===== config.mk =====
export PLATFORM = asap7
export DESIGN_NAME = l2_mem_responder
export DESIGN_NICKNAME = d
export VERILOG_FILES = /design/src/rtl/l2_mem_responder.sv
export SDC_FILE = /design/constraint.sdc
export NUM_CORES = 1
export LEC_CHECK = 0
export ABC_AREA = 1
export BUFFER_PORTS_ARGS = -buffer_cell BUFx2_ASAP7_75t_R
export CAP_MARGIN = 10
export CORE_ASPECT_RATIO = 1.25
export CORE_MARGIN = 1
export CORE_UTILIZATION = 40
export CORNER = BC
export CTS_CLUSTER_SIZE = 20
export DETAILED_ROUTE_END_ITERATION = 10
export PLACE_DENSITY = 0.68
export REMOVE_ABC_BUFFERS = 1
export SYNTH_ARGS = -nofsm -noshare
export SYNTH_HDL_FRONTEND = slang
export SYNTH_SLANG_ARGS = --single-unit
export TNS_END_PERCENT = 10

===== constraint.sdc =====
# times in ps, capacitances in fF
create_clock -name clk -period 360 [get_ports clk]
set_input_delay 36 -clock clk [delete_from_list [all_inputs] [get_ports clk]]
set_output_delay 36 -clock clk [all_outputs]
set_load 1 [all_outputs]

===== src/rtl/l2_mem_responder.sv =====
// rtl/l2_mem_responder.sv - L2 memory responder: request queue, range check, backing-store dispatch, tagged responses
module l2_mem_responder #(
  parameter int QDEPTH         = 4,
  parameter int ADDR_LIMIT     = 1 << 20,
  parameter int MEM_ADDR_BITS  = 26,
  parameter int MEM_DATA_BITS  = 128,
  parameter int MEM_L2TAG_BITS = 5
) (
  input  logic                      clk,
  input  logic                      reset_n,
  input  logic                      mem_req_val,
  output logic                      mem_req_rdy,
  input  logic [1:0]                mem_req_rw,
  input  logic [MEM_ADDR_BITS-1:0]  mem_req_addr,
  input  logic [MEM_DATA_BITS-1:0]  mem_req_data,
  input  logic [MEM_L2TAG_BITS-1:0] mem_req_tag,
  output logic                      mem_resp_val,
  output logic                      mem_resp_nack,
  output logic [MEM_DATA_BITS-1:0]  mem_resp_data,
  output logic [MEM_L2TAG_BITS-1:0] mem_resp_tag,
  output logic                      back_req_val,
  input  logic                      back_req_rdy,
  output logic                      back_req_rw,
  output logic [MEM_ADDR_BITS-1:0]  back_req_addr,
  output logic [MEM_DATA_BITS-1:0]  back_req_data,
  input  logic                      back_resp_val,
  input  logic [MEM_DATA_BITS-1:0]  back_resp_data
);

  localparam int PW = (QDEPTH > 1) ? $clog2(QDEPTH) : 1;
  localparam int CW = PW + 1;
  localparam logic [CW-1:0] FULL    = CW'(QDEPTH);
  localparam logic [PW-1:0] PTR_ONE = PW'(1);
  localparam logic [CW-1:0] CNT_ONE = CW'(1);
  localparam logic [63:0]   LIMIT   = 64'(ADDR_LIMIT);

  // Request queue storage; the source (HTIF) bit has no effect on ordering or routing
  logic                      rq_wr   [QDEPTH];
  logic [MEM_ADDR_BITS-1:0]  rq_addr [QDEPTH];
  logic [MEM_DATA_BITS-1:0]  rq_data [QDEPTH];
  logic [MEM_L2TAG_BITS-1:0] rq_tag  [QDEPTH];
  logic [PW-1:0]             rq_wr_ptr, rq_rd_ptr;
  logic [CW-1:0]             rq_count;

  // Pending-read tag queue, popped in backend return order
  logic [MEM_L2TAG_BITS-1:0] tq_tag [QDEPTH];
  logic [PW-1:0]             tq_wr_ptr, tq_rd_ptr;
  logic [CW-1:0]             tq_count;

  logic unused_htif;
  assign unused_htif = mem_req_rw[1];

  logic rq_nonempty, tq_nonempty, tq_full, head_oor, head_read;
  logic rq_push, rq_pop, tq_push, tq_pop, dispatch, resp_fire, nack_pop;

  assign rq_nonempty = (rq_count != '0);
  assign tq_nonempty = (tq_count != '0);
  assign tq_full     = (tq_count == FULL);
  assign head_oor    = (64'(rq_addr[rq_rd_ptr]) >= LIMIT);
  assign head_read   = ~rq_wr[rq_rd_ptr];

  assign mem_req_rdy   = (rq_count != FULL);
  assign back_req_val  = rq_nonempty & ~head_oor & ~(head_read & tq_full);
  assign back_req_rw   = rq_wr[rq_rd_ptr];
  assign back_req_addr = rq_addr[rq_rd_ptr];
  assign back_req_data = rq_data[rq_rd_ptr];

  // A backend return takes the response slot; an out-of-range head waits for a free cycle
  assign rq_push   = mem_req_val & mem_req_rdy;
  assign dispatch  = back_req_val & back_req_rdy;
  assign resp_fire = back_resp_val & tq_nonempty;
  assign nack_pop  = rq_nonempty & head_oor & ~resp_fire;
  assign rq_pop    = dispatch | nack_pop;
  assign tq_push   = dispatch & head_read;
  assign tq_pop    = resp_fire;

  // Capture accepted requests into the request queue
  always_ff @(posedge clk) begin
    if (rq_push) begin
      rq_wr[rq_wr_ptr]   <= mem_req_rw[0];
      rq_addr[rq_wr_ptr] <= mem_req_addr;
      rq_data[rq_wr_ptr] <= mem_req_data;
      rq_tag[rq_wr_ptr]  <= mem_req_tag;
    end
  end

  // Record the tag of each read handed to the backend
  always_ff @(posedge clk) begin
    if (tq_push) tq_tag[tq_wr_ptr] <= rq_tag[rq_rd_ptr];
  end

  // Queue pointers and occupancy; simultaneous push and pop leave the count unchanged
  always_ff @(posedge clk or negedge reset_n) begin
    if (!reset_n) begin
      rq_wr_ptr <= '0;
      rq_rd_ptr <= '0;
      rq_count  <= '0;
      tq_wr_ptr <= '0;
      tq_rd_ptr <= '0;
      tq_count  <= '0;
    end else begin
      if (rq_push) rq_wr_ptr <= rq_wr_ptr + PTR_ONE;
      if (rq_pop)  rq_rd_ptr <= rq_rd_ptr + PTR_ONE;
      if (rq_push && !rq_pop)      rq_count <= rq_count + CNT_ONE;
      else if (!rq_push && rq_pop) rq_count <= rq_count - CNT_ONE;
      if (tq_push) tq_wr_ptr <= tq_wr_ptr + PTR_ONE;
      if (tq_pop)  tq_rd_ptr <= tq_rd_ptr + PTR_ONE;
      if (tq_push && !tq_pop)      tq_count <= tq_count + CNT_ONE;
      else if (!tq_push && tq_pop) tq_count <= tq_count - CNT_ONE;
    end
  end

  // Registered single-cycle response: backend data or a refusal of an out-of-range request
  always_ff @(posedge clk or negedge reset_n) begin
    if (!reset_n) begin
      mem_resp_val  <= 1'b0;
      mem_resp_nack <= 1'b0;
      mem_resp_data <= '0;
      mem_resp_tag  <= '0;
    end else begin
      mem_resp_val  <= resp_fire | nack_pop;
      mem_resp_nack <= nack_pop;
      if (resp_fire) begin
        mem_resp_data <= back_resp_data;
        mem_resp_tag  <= tq_tag[tq_rd_ptr];
      end else if (nack_pop) begin
        mem_resp_data <= '0;
        mem_resp_tag  <= rq_tag[rq_rd_ptr];
      end
    end
  end

endmodule


==> results of run 1 <==
## Yosys cell counts
cell type	number	area, um^2
OA22x2	5	0.729
OA21x2	330	33.7
TIEHIx1	1	0.0437
AO221x1	5	0.729
NAND3x1	8	1.28
AOI21x1	4	0.467
BUFx4f	1	0.117
AND2x2	6	0.525
OAI21x1	47	5.48
INVx1	181	7.92
NOR3x2	1	0.292
NOR3x1	3	0.481
NAND2x2	3	0.437
NOR2x2	11	1.60
OAI22x1	3	0.437
BUFx2	249	18.2
NAND2x1	492	43.0
BUFx12f	3	0.787
NAND3x2	1	0.292
AO32x1	128	14.9
NOR2x1	368	32.2
INVx4	2	0.175
INVx2	2	0.117
OR3x1	2	0.175
AND2x4	1	0.146
AND3x1	9	0.787
XOR2x2	10	1.60
BUFx3	40	3.50
AO21x1	939	82.1
DFFASRHQNx1	149	56.5
DFFHQNx1	660	192
AOI22x1	1	0.146
BUFx6f	2	0.292
## power by group
group / total (uW) / switching, uW / internal (uW)
Combinational: 9710 / 4550 / 5160
Sequential: 7120 / 1030 / 6090
Clock: 2530 / 1190 / 1340
Total: 19400 / 6770 / 12600
## metal layers
metal | GRT usage | vias up
M7 | 0 | -
M6 | 0 | 0
M5 | 0.0159 | 2
M4 | 0.0385 | 263
M3 | 0.216 | 2955
M2 | 0.249 | 21500
M1 | - | 15400
## sequential cells by signal, summed over array words and instances (netlist names), 3 cells and up
signal and flops:
rq_data 512, tq_tag 20, tq_count 3, rq_tag 20
mem_resp_data 128, rq_wr 4, mem_resp_tag 5, rq_count 3
rq_addr 104
## kinds of logic (layout without fill, tap and decap cells)
kind of cell / after synthesis / in the layout / synth area share
AO/OA/AOI/OAI: 1462 / 1462 / 0.277
other: 1 / 149 / 0.0000872
flip-flops: 809 / 809 / 0.496
AND/OR/NAND/NOR: 905 / 905 / 0.162
buffers and inverters: 480 / 1966 / 0.0619
XOR/XNOR: 10 / 10 / 0.00320
## layout by cell type (no fill, tap or decap), types with 9 or more instances in the layout
cell | netlist | routed
AND3x1 | 9 | 9
AO21x1 | 939 | 939
AO32x1 | 128 | 128
BUFx16f | 0 | 45
BUFx2 | 249 | 1638
BUFx3 | 40 | 45
BUFx6f | 2 | 34
DFFASRHQNx1 | 149 | 149
DFFHQNx1 | 660 | 660
INVx1 | 181 | 181
NAND2x1 | 492 | 491
NOR2x1 | 368 | 368
NOR2x2 | 11 | 11
OA21x2 | 330 | 330
OAI21x1 | 47 | 47
TIEHIx1 | 1 | 149
XOR2x2 | 10 | 10
## final cells by class
type	count	area, um^2
fillers	5739	604
flip-flops and latches	809	249
multi-input cells	2377	222
repair buffers	1714	129
clock buffers	65	17.2
well taps	366	10.7
inverters	185	8.28
tie cells	149	6.52
clock inverters	2	0.394
## path summary, 6_finish.rpt
check	end	start	slack, ps
worst min-delay path	mem_resp_data[60]	back_resp_data[60]	8
worst min register to register	tq_tag[3][3]	tq_tag[3][3]	43
worst max-delay path	back_req_data[105]	rq_rd_ptr[1]	-9
worst max register to register	mem_resp_data[40]	rq_rd_ptr[1]	17
max in group asynchronous	mem_resp_data[125]	reset_n	244
min in group asynchronous	mem_resp_data[72]	reset_n	8
## worst min-delay path, stage by stage
cell and delay (ps):
BUFx2 11, BUFx2 12, BUFx2 12, AO32x1 16, BUFx2 13
## metrics by stage
| step | instances | hold WS (ps) | util |
|---|---|---|---|
| 3_5_place_dp | 4555 | 43.0 | 0.440 |
| 4_1_cts | 5548 | -31.6 | 0.508 |
| 3_3_place_gp | 4555 | 42.9 | 0.440 |
| 5_1_grt | 5667 | 0.638 | 0.516 |
| 6_report | 5667 | 7.51 | 0.516 |
| 2_1_floorplan | 3520 | 19.1 | - |
## repair_timing
action / CTS / global route
setup endpoints to repair: 84 / 98
resized for setup: 7 / 17
setup buffers: 1 / 0
endpoints found under the hold margin: 839 / 188
cloned: 0 / 1
hold buffers: 925 / 118
pin swaps: 0 / 38
==> summary.md, run 1 <==
| Metric | Value |
|---|---|
| Area grow syn2layout | 28.3% |
| CTS H-tree lvls | 2 |
| Hold Vio Cnt, Final | 0 |
| Clock Latency Late Sink | between 70 and 80 ps |
| Worst hold path stage count | 5 |
| Final #Nets | 5,577 |
| Buffers on Ports | 584 |
| #FFs+latches synth | 809 |
| HPWL Detailed | slightly below 8000 um |
| Mapped Cells | 3,667 |
| Bufs on Longest Clock Path | 3 |
| CP endpoint kind | output port |
| Clock tree from TritonCTS | done |
| Pwr per Cell Area | 30,100 mW/mm^2 |
| Total CTS buffers | 47 |
| Slowest cell on crit path | DFFASRHQNx1 |
| CP cell instances | BUFx6f -> INVx8 -> BUFx6f -> AO21x1 -> AO21x1 -> NAND2x1 -> BUFx2 |
| Setup-failing EPs final | 46 |
| Worst vdd ir | 0.00944 V |
| Core area | 0.00125 mm^2 |
| Sequential share of the synthesized area | 0.496 |
| Status | finished with violations |
| Post-route ant nets | 0 |
| Fmax | ~2700 MHz |
| Clk slew on worst S/H paths | 14 ps |
| I/O pin count | 586 |
| Synth warn | 1 |
| DRC | 0 |
| Post-DP Area | 549 um^2 |
| Largest net degree at the start of global routing | 130 |
| Failing checks | negative setup slack |
| Cell count along the critical path | 7 |
| Clock Skew | 8.60 ps |
| Die Ht | about 42 um |
| Iter 0 DRT Violations | 755 |
| Routed length per placed instance | roughly 2.3 um |
| Final WS setup | -8.61 ps |
| Highest metal used | M6 |
| Routability cong. | 0.550 |
| Period minus WS final | 369 ps |
| Crit path launch type | flop |
| Worst-Margin Slew | 266 ps |
| LEAKAGE | 0.358 uW |
| Max_cap viols | 0 |
| RSZ-0062 raised after global routing | true |
| Vias | between 40,000 and 50,000 |
| Routed M3 length | 6230 um |
| Fraction of layout cells with a size suffix above 1 | 0.407 |
| Die width | 33.7 um |
| Avg Synthesized Cell Area | roughly 0.14 um^2 |
| Arr. time, crit path | 333 ps |
| Vias in the first global route | 35,800 |
| Max Slew Vio Count | 0 |
| Crit path max fanout | 76 |
| Routed WL | 13,000 um |
| CP delay by family, top | buffers and inverters |
| Period utilization | 1.02 |
| Starting Density | 0.402 |
| Mapped Area | 502 um^2 |
| First-pass GRT wire length | 19,500 um |
| Worst Path Buf+Inv | 4 |
| Vias/cell | between 7 and 8 |
| Crit path required time | around 320 ps |
| Post-Layout Inst Area | about 640 um^2 |
| Final TNS setup | -171 ps |
| Crit Path Class | flop to output port |
| R2R depth | 12 |
| Overall routing resource usage | 0.107 |
| Antenna Cells | 0 |
| Synth unique cells | 33 |
| CTS Sinks | 809 |
| DRT Pass-1 Iters | 4 |
| CTS Root Cell | BUFx8 |
| Design Power | 19,400 uW |
| Hold Crit Class | primary input to flop |
| Num rows | 146 |
| M4 wire len | 1700 um |
| CP max stage delay | 45 ps |
| Dpl ws | 44.1 ps |
| DIE AREA | 0.00140 mm^2 |
| Relative slew margins | 0.170 |
| GR Overflow Total | 0 |
| DRT M2 WL | 4800 um |
No activity file was read; power rests on OpenSTA's default activity.
==> run 2: changes to the inputs <==
Settings changed: CELL_PAD_IN_SITES_DETAIL_PLACEMENT set to 1, CELL_PAD_IN_SITES_GLOBAL_PLACEMENT set to 2, CORE_UTILIZATION 40 to 38, PLACE_DENSITY 0.68 to 0.88, SKIP_CTS_REPAIR_TIMING set to 1.
==> run 2 against run 1 <==
Against the previous run:
- the run ends with negative hold slack, negative setup slack unresolved
- via count is 0.24% higher
- maximum frequency is 2.3% lower
- register-to-register slack worse by 13 ps
- wire length is 15% higher
- final area hardly changed
- sequential share of layout area hardly changed
- total power is 1.7% higher
- sequential power hardly changed
- setup slack worse by 8.8 ps
- combinational power is 4% higher
==> summary.md, run 2 (synthesis results as in run 1) <==
| Metric | Value |
|---|---|
| Routed WL | 15,000 um (+15%) |
| Area grow syn2layout | 28.2% (about the same) |
| Dpl ws | 43.3 ps (-0.804 ps) |
| R2R Path Start | rq_rd_ptr[1] |
| DIE AREA | 0.00147 mm^2 (+5.0%) |
| Final WS setup | -17.4 ps (-8.78 ps) |
| Crit path launch type | flop |
| Max Slew Vio Count | 0 (unchanged) |
| Largest net degree at the start of global routing | 130 (unchanged) |
| Num rows | 150 (+2.7%) |
| Routed length per placed instance | 2.67 um (+16%) |
| Most common cell after layout, fill and taps aside | BUFx2 |
| Starting Density | 0.382 (-0.0205) |
| Vias in the first global route | 31,900 (-11%) |
| Pwr per Cell Area | 30,600 mW/mm^2 (+1.7%) |
| Bufs on Longest Clock Path | 3 (unchanged) |
| LEAKAGE | 0.359 uW (+0.29%) |
| Clock Latency Late Sink | 84 ps (+5 ps) |
| Fmax | 2650 MHz (-2.3%) |
| Overall routing resource usage | 0.0974 (-0.00925) |
| Max_cap viols | 0 (unchanged) |
| Post-route ant nets | 0 (unchanged) |
| GR Overflow Total | 0 (unchanged) |
| Hold Crit Class | primary input to flop |
| CTS H-tree lvls | 2 (unchanged) |
| Hold Vio Cnt, Final | 123 (+123) |
| Die width | 34.5 um (+2.4%) |
| Crit path required time | 324 ps (about the same) |
| Crit Path Class | flop to output port |
| Vias | 40,200 (+0.24%) |
| R2R depth | 12 (unchanged) |
| Clock Skew | 12.0 ps (+3.43 ps) |
| Status | finished with violations |
| First-pass GRT wire length | 18,400 um (-5.9%) |
| Number of flip-flops in the largest register | 512 (unchanged) |
| Largest regs | rq_data (512), mem_resp_data (128), rq_addr (104) |
| Vias/cell | 7.15 (+0.99%) |
| CTS Sinks | 809 (unchanged) |
| Routability cong. | 0.544 (-1.1%) |
| Failing checks | negative hold slack, negative setup slack |
| Top reg by flops | rq_data |
| Iter 0 DRT Violations | 706 (-6.5%) |
| Worst r2r dst | mem_resp_data[40] |
| Arr. time, crit path | 341 ps (+9 ps) |
| Relative slew margins | 0.0106 (-0.159) |
| Fraction of layout cells with a size suffix above 1 | 0.401 (-0.00588) |
| Placed cell count | 4,572 (+0.37%) |
| Core area | 0.00131 mm^2 (+5.4%) |
| Clk slew on worst S/H paths | 13 ps (about the same) |
| Worst-Margin Slew | 317 ps (+51.0 ps) |
| Total CTS buffers | 47 (unchanged) |
| Antenna Cells | 0 (unchanged) |
| Final #Nets | 5,525 (-0.93%) |
| CTS Root Cell | BUFx8 |
| Worst Hold Endpoint | rq_tag[3][3] |
| I/O pin count | 586 (unchanged) |
| Worst hold path stage count | 2 (-3) |
| Crit path max fanout | 76 (unchanged) |
| Layout Cells excl Fill | 5,625 (-0.74%) |
| Worst hold margin | -27.4 ps (-34.9 ps) |
| Worst R2R Setup Slack | 5 ps (-13 ps) |
| HPWL Detailed | 8500 um (+6.9%) |
| Post-DP Area | 550 um^2 (+0.15%) |
| Die Ht | 42.6 um (+2.5%) |
| Worst vdd ir | 0.00749 V (-21%) |
| Design Power | 19,700 uW (+1.7%) |
| Post-Layout Inst Area | 643 um^2 (about the same) |
| Clock tree from TritonCTS | done |
| Buffers on Ports | 584 (unchanged) |
| Period utilization | 1.05 (+0.0244) |
| Period minus WS final | 377 ps (+8.78 ps) |
| Setup-failing EPs final | 31 (-33%) |
| DRT Pass-1 Iters | 5 (+1) |
| CP endpoint kind | output port |
| Source of the worst hold timing path | mem_req_tag[3] |
| Most frequent cells in the layout | 1,528 x BUFx2, 939 x AO21x1, 660 x DFFHQNx1 |
| RSZ-0062 raised after global routing | true |
| DRC | 0 (unchanged) |
==> run 2: critical path: stages (launching register included) <==
cell and delay (ps):
DFFASRHQNx1 68, INVx8 19, BUFx12f 30, AO21x1 35
AO21x1 18, NAND2x1 11, BUFx2 17
==> run 2: area by class of cell <==
type                            count  area (um^2)
Fill cell                        8774          671
Sequential cell                   809          249
Multi-Input combinational cell   2377          222
Timing Repair Buffer             1661          129
Clock buffer                       62         16.2
Tap cell                          376         11.0
Inverter                          185         8.27
Tie cell                          149         6.52
Clock inverter                      5         1.06
Timing Repair inverter              1       0.0875
==> run 2: worst max-delay path by stage <==
stage               depth (start not counted)           endpoint  slack, ps          from
global placement                            8     rq_data[0][24]         46   rq_count[0]
floorplan                                  12       tq_tag[1][0]       -972  rq_rd_ptr[1]
CTS                                         6  back_req_addr[16]        -23  rq_rd_ptr[1]
global route                                6  back_req_data[76]        -26  rq_rd_ptr[1]
detailed placement                          8     rq_data[0][24]         43   rq_count[0]
finish                                      6   back_req_addr[3]        -17  rq_rd_ptr[1]
==> run 2: layer usage <==
| metal | wire length [um] | part of all wire | track usage | vias up |
|---|---|---|---|---|
| M6 | 0 | 0 | 0 | 0 |
| M2 | 5520 | 0.37 | 0.224 | 22100 |
| M4 | 1810 | 0.12 | 0.0463 | 230 |
| M1 | - | - | - | 15300 |
| M3 | 7400 | 0.49 | 0.191 | 2593 |
| M7 | 0 | 0 | 0 | - |
| M5 | 278 | 0.019 | 0.0156 | 0 |
==> run 2: report_power, final <==
group          total (uW)  internal (uW)  switching (uW)
combinational       10100           5330            4740
clock                2480           1270            1210
sequential           7150           6090            1060
total               19700          12700            7010
==> run 2: stage by stage <==
stage	setup TNS, ps	utilization
after CTS	-1509	0.431
after floorplan	-562243	-
final	-404	0.489
after global routing	-968	0.489
after global placement	0	0.418
after detailed placement	0	0.418
==> run 3: changes to the inputs <==
Settings changed: GPL_ROUTABILITY_DRIVEN set to 0, PLACE_DENSITY 0.88 to not set, PLACE_DENSITY_LB_ADDON set to 0.1.
==> run 3 against run 2 <==
Against the previous run:
- the run still ends with negative hold slack, negative setup slack unresolved
- sequential share of layout area rose by 0.49 points
- critical endpoint is now back_req_addr[12]
- combinational power shrank 4%
- die area stayed put
- highest routed layer unchanged
==> summary.md, run 3 (synthesis results as in run 1) <==
| Metric | Value |
|---|---|
| Status | finished with violations |
| Failing checks | negative hold slack, negative setup slack |
| HPWL Detailed | 8380 um (-1.4%) |
| Antenna Cells | 0 (unchanged) |
| Final WS setup | -1.07 ps (+16.3 ps) |
| Buffers on Ports | 584 (unchanged) |
| Crit path max fanout | 86 (+13%) |
| FF/Latch Area | 249 um^2 (unchanged) |
| Overall routing resource usage | 0.0994 (+0.00202) |
| Period minus WS final | 361 ps (-16.3 ps) |
| Fraction of layout cells with a size suffix above 1 | 0.395 (-0.00576) |
| Die Ht | 42.6 um (unchanged) |
| Cell-internal power | 12,500 uW (-1.7%) |
| Largest regs | rq_data (512), mem_resp_data (128), rq_addr (104) |
| Starting Density | 0.382 (unchanged) |
| Switch share | 0.351 (-0.00434) |
| Crit path launch type | flop |
| Sequential share of power | 0.370 (+0.007) |
| Vias in the first global route | 31,400 (-1.7%) |
| Top reg by flops | rq_data |
| Largest net degree at the start of global routing | 130 (unchanged) |
| Final #Nets | 5,477 (-0.87%) |
| Number of flip-flops in the largest register | 512 (unchanged) |
| Relative slew margins | 0.330 (+0.319) |
| DRC | 0 (unchanged) |
| Worst-Margin Slew | 214 ps (-102 ps) |
| Layout filler cell count | 8,974 (+2.3%) |
| I/O pin count | 586 (unchanged) |
| Switching power | 6750 uW (-3.6%) |
| Period utilization | 1.00 (-0.0453) |
| Vias/cell | 6.92 (-3.1%) |
| Clock tree from TritonCTS | done |
| Crit path required time | 324 ps (about the same) |
| Worst R2R Setup Slack | 19 ps (+14 ps) |
| Setup-failing EPs final | 2 (-94%) |
| Iter 0 DRT Violations | 691 (-2.1%) |
| Pwr per Cell Area | 30,300 mW/mm^2 (-1.2%) |
| Total CTS buffers | 46 (-2.1%) |
| Fmax | 2770 MHz (+4.5%) |
| Clock Latency Late Sink | 80 ps (-4 ps) |
| CTS H-tree lvls | 2 (unchanged) |
| Max_cap viols | 0 (unchanged) |
| Num rows | 150 (unchanged) |
| Clock Skew | 8.97 ps (-3.07 ps) |
| First-pass GRT wire length | 18,500 um (+0.81%) |
| Most frequent cells in the layout | 1,526 x BUFx2, 939 x AO21x1, 660 x DFFHQNx1 |
| Crit Path Class | flop to output port |
| Routed length per placed instance | 2.46 um (-7.9%) |
| Max Slew Vio Count | 0 (unchanged) |
| Vias | 38,600 (-4.0%) |
| Hold Crit Class | primary input to flop |
| Bufs on Longest Clock Path | 3 (unchanged) |
| Post-route ant nets | 0 (unchanged) |
| Clk slew on worst S/H paths | 17 ps (+4 ps) |
| Routed WL | 13,700 um (-8.7%) |
| Core area | 0.00131 mm^2 (unchanged) |
| DIE AREA | 0.00147 mm^2 (unchanged) |
| RSZ-0062 raised after global routing | true |
| Final core occ | 0.483 (-0.00606) |
| Area grow syn2layout | 26.6% |
| DRT M2 WL | 5740 um (+4.0%) |
| CTS Root Cell | BUFx8 |
| Multi-input gate area | 222 um^2 (unchanged) |
| CP endpoint kind | output port |
| Worst vdd ir | 0.0135 V (+80%) |
| Die width | 34.5 um (unchanged) |
| Clock power frac | 0.126 (about the same) |
| Worst hold margin | -25.9 ps (+1.48 ps) |
| CTS Sinks | 809 (unchanged) |
| Dpl ws | 40.3 ps (-3.03 ps) |
| LEAKAGE | 0.353 uW (-1.8%) |
| Arr. time, crit path | 325 ps (-16 ps) |
| Most common cell after layout, fill and taps aside | BUFx2 |
| Combinational Power Share | 0.504 (-0.007) |
| Hold Vio Cnt, Final | 86 (-30%) |
| Routed M3 length | 6160 um (-17%) |
| GR Overflow Total | 0 (unchanged) |
| DRT Pass-1 Iters | 5 (unchanged) |
| M4 wire len | 1560 um (-14%) |
==> run 3: cell types whose count changed in the layout (fill, tap and decap cells not counted), moves of 3 or more <==
cell	delta
BUFx12f	-4
BUFx16f	-5
BUFx6f	+6
BUFx3	-24
BUFx8	-10
BUFx4	-3
==> run 3: worst paths after layout <==
path | start | endpoint | depth (start not counted)
worst min-delay path | mem_req_addr[0] | rq_addr[1][0] | 2
min in group asynchronous | reset_n | mem_resp_data[118] | 4
max in group asynchronous | reset_n | mem_resp_data[111] | 4
worst min register to register | tq_tag[3][2] | tq_tag[3][2] | 2
worst max register to register | rq_rd_ptr[0] | mem_resp_data[56] | 12
worst max-delay path | rq_rd_ptr[1] | back_req_addr[12] | 7
==> run 3: power groups by stage <==
stage / sequential [uW] / clock, uW / combinational (uW)
final: 7110 / 2420 / 9690
after floorplan: 7220 / 0 / 7070
after global routing: 7190 / 2560 / 10200
after detailed placement: 7220 / 0 / 8950
after global placement: 7210 / 0 / 8930
after CTS: 7110 / 2470 / 8990
==> run 3: metrics by stage <==
step | TNS [ps] | hold slack (ps) | total power, uW | instance area (um^2) | std cells
after floorplan | -562243 | 19.1 | 14300 | 485 | 3520
after global placement | 0 | 42.8 | 16100 | 549 | 4566
after detailed placement | 0 | 42.9 | 16200 | 549 | 4566
after CTS | -541 | -42.1 | 18600 | 565 | 4630
after global routing | -34.0 | -30.7 | 20000 | 635 | 5575
final | -2.05 | -25.9 | 19200 | 635 | 5575
==> run 3: critical path, cell delays in order (launching register included) <==
cell and delay, ps:
DFFASRHQNx1 46, BUFx3 20, INVx8 14, BUFx6f 33
AO21x1 36, AO21x1 18, NAND2x1 11, BUFx2 15
==> run 3: final cells by class <==
cell class / count / share of cell area
sequential: 809 / 0.392
inverter: 185 / 0.0130
clock buffer: 63 / 0.0252
clock inverter: 1 / 0.000551
timing repair buffer: 1615 / 0.193
tap: 376 / 0.0173
multi-input combinational: 2377 / 0.349
tie: 149 / 0.0103
==> run 3: layer usage <==
metal	vias to the layer above	global-route usage	share of wire
M5	0	0.0159	0.018
M3	1904	0.180	0.45
M1	15200	-	-
M4	205	0.0515	0.11
M7	-	0	0
M2	21300	0.244	0.42
M6	0	0	0
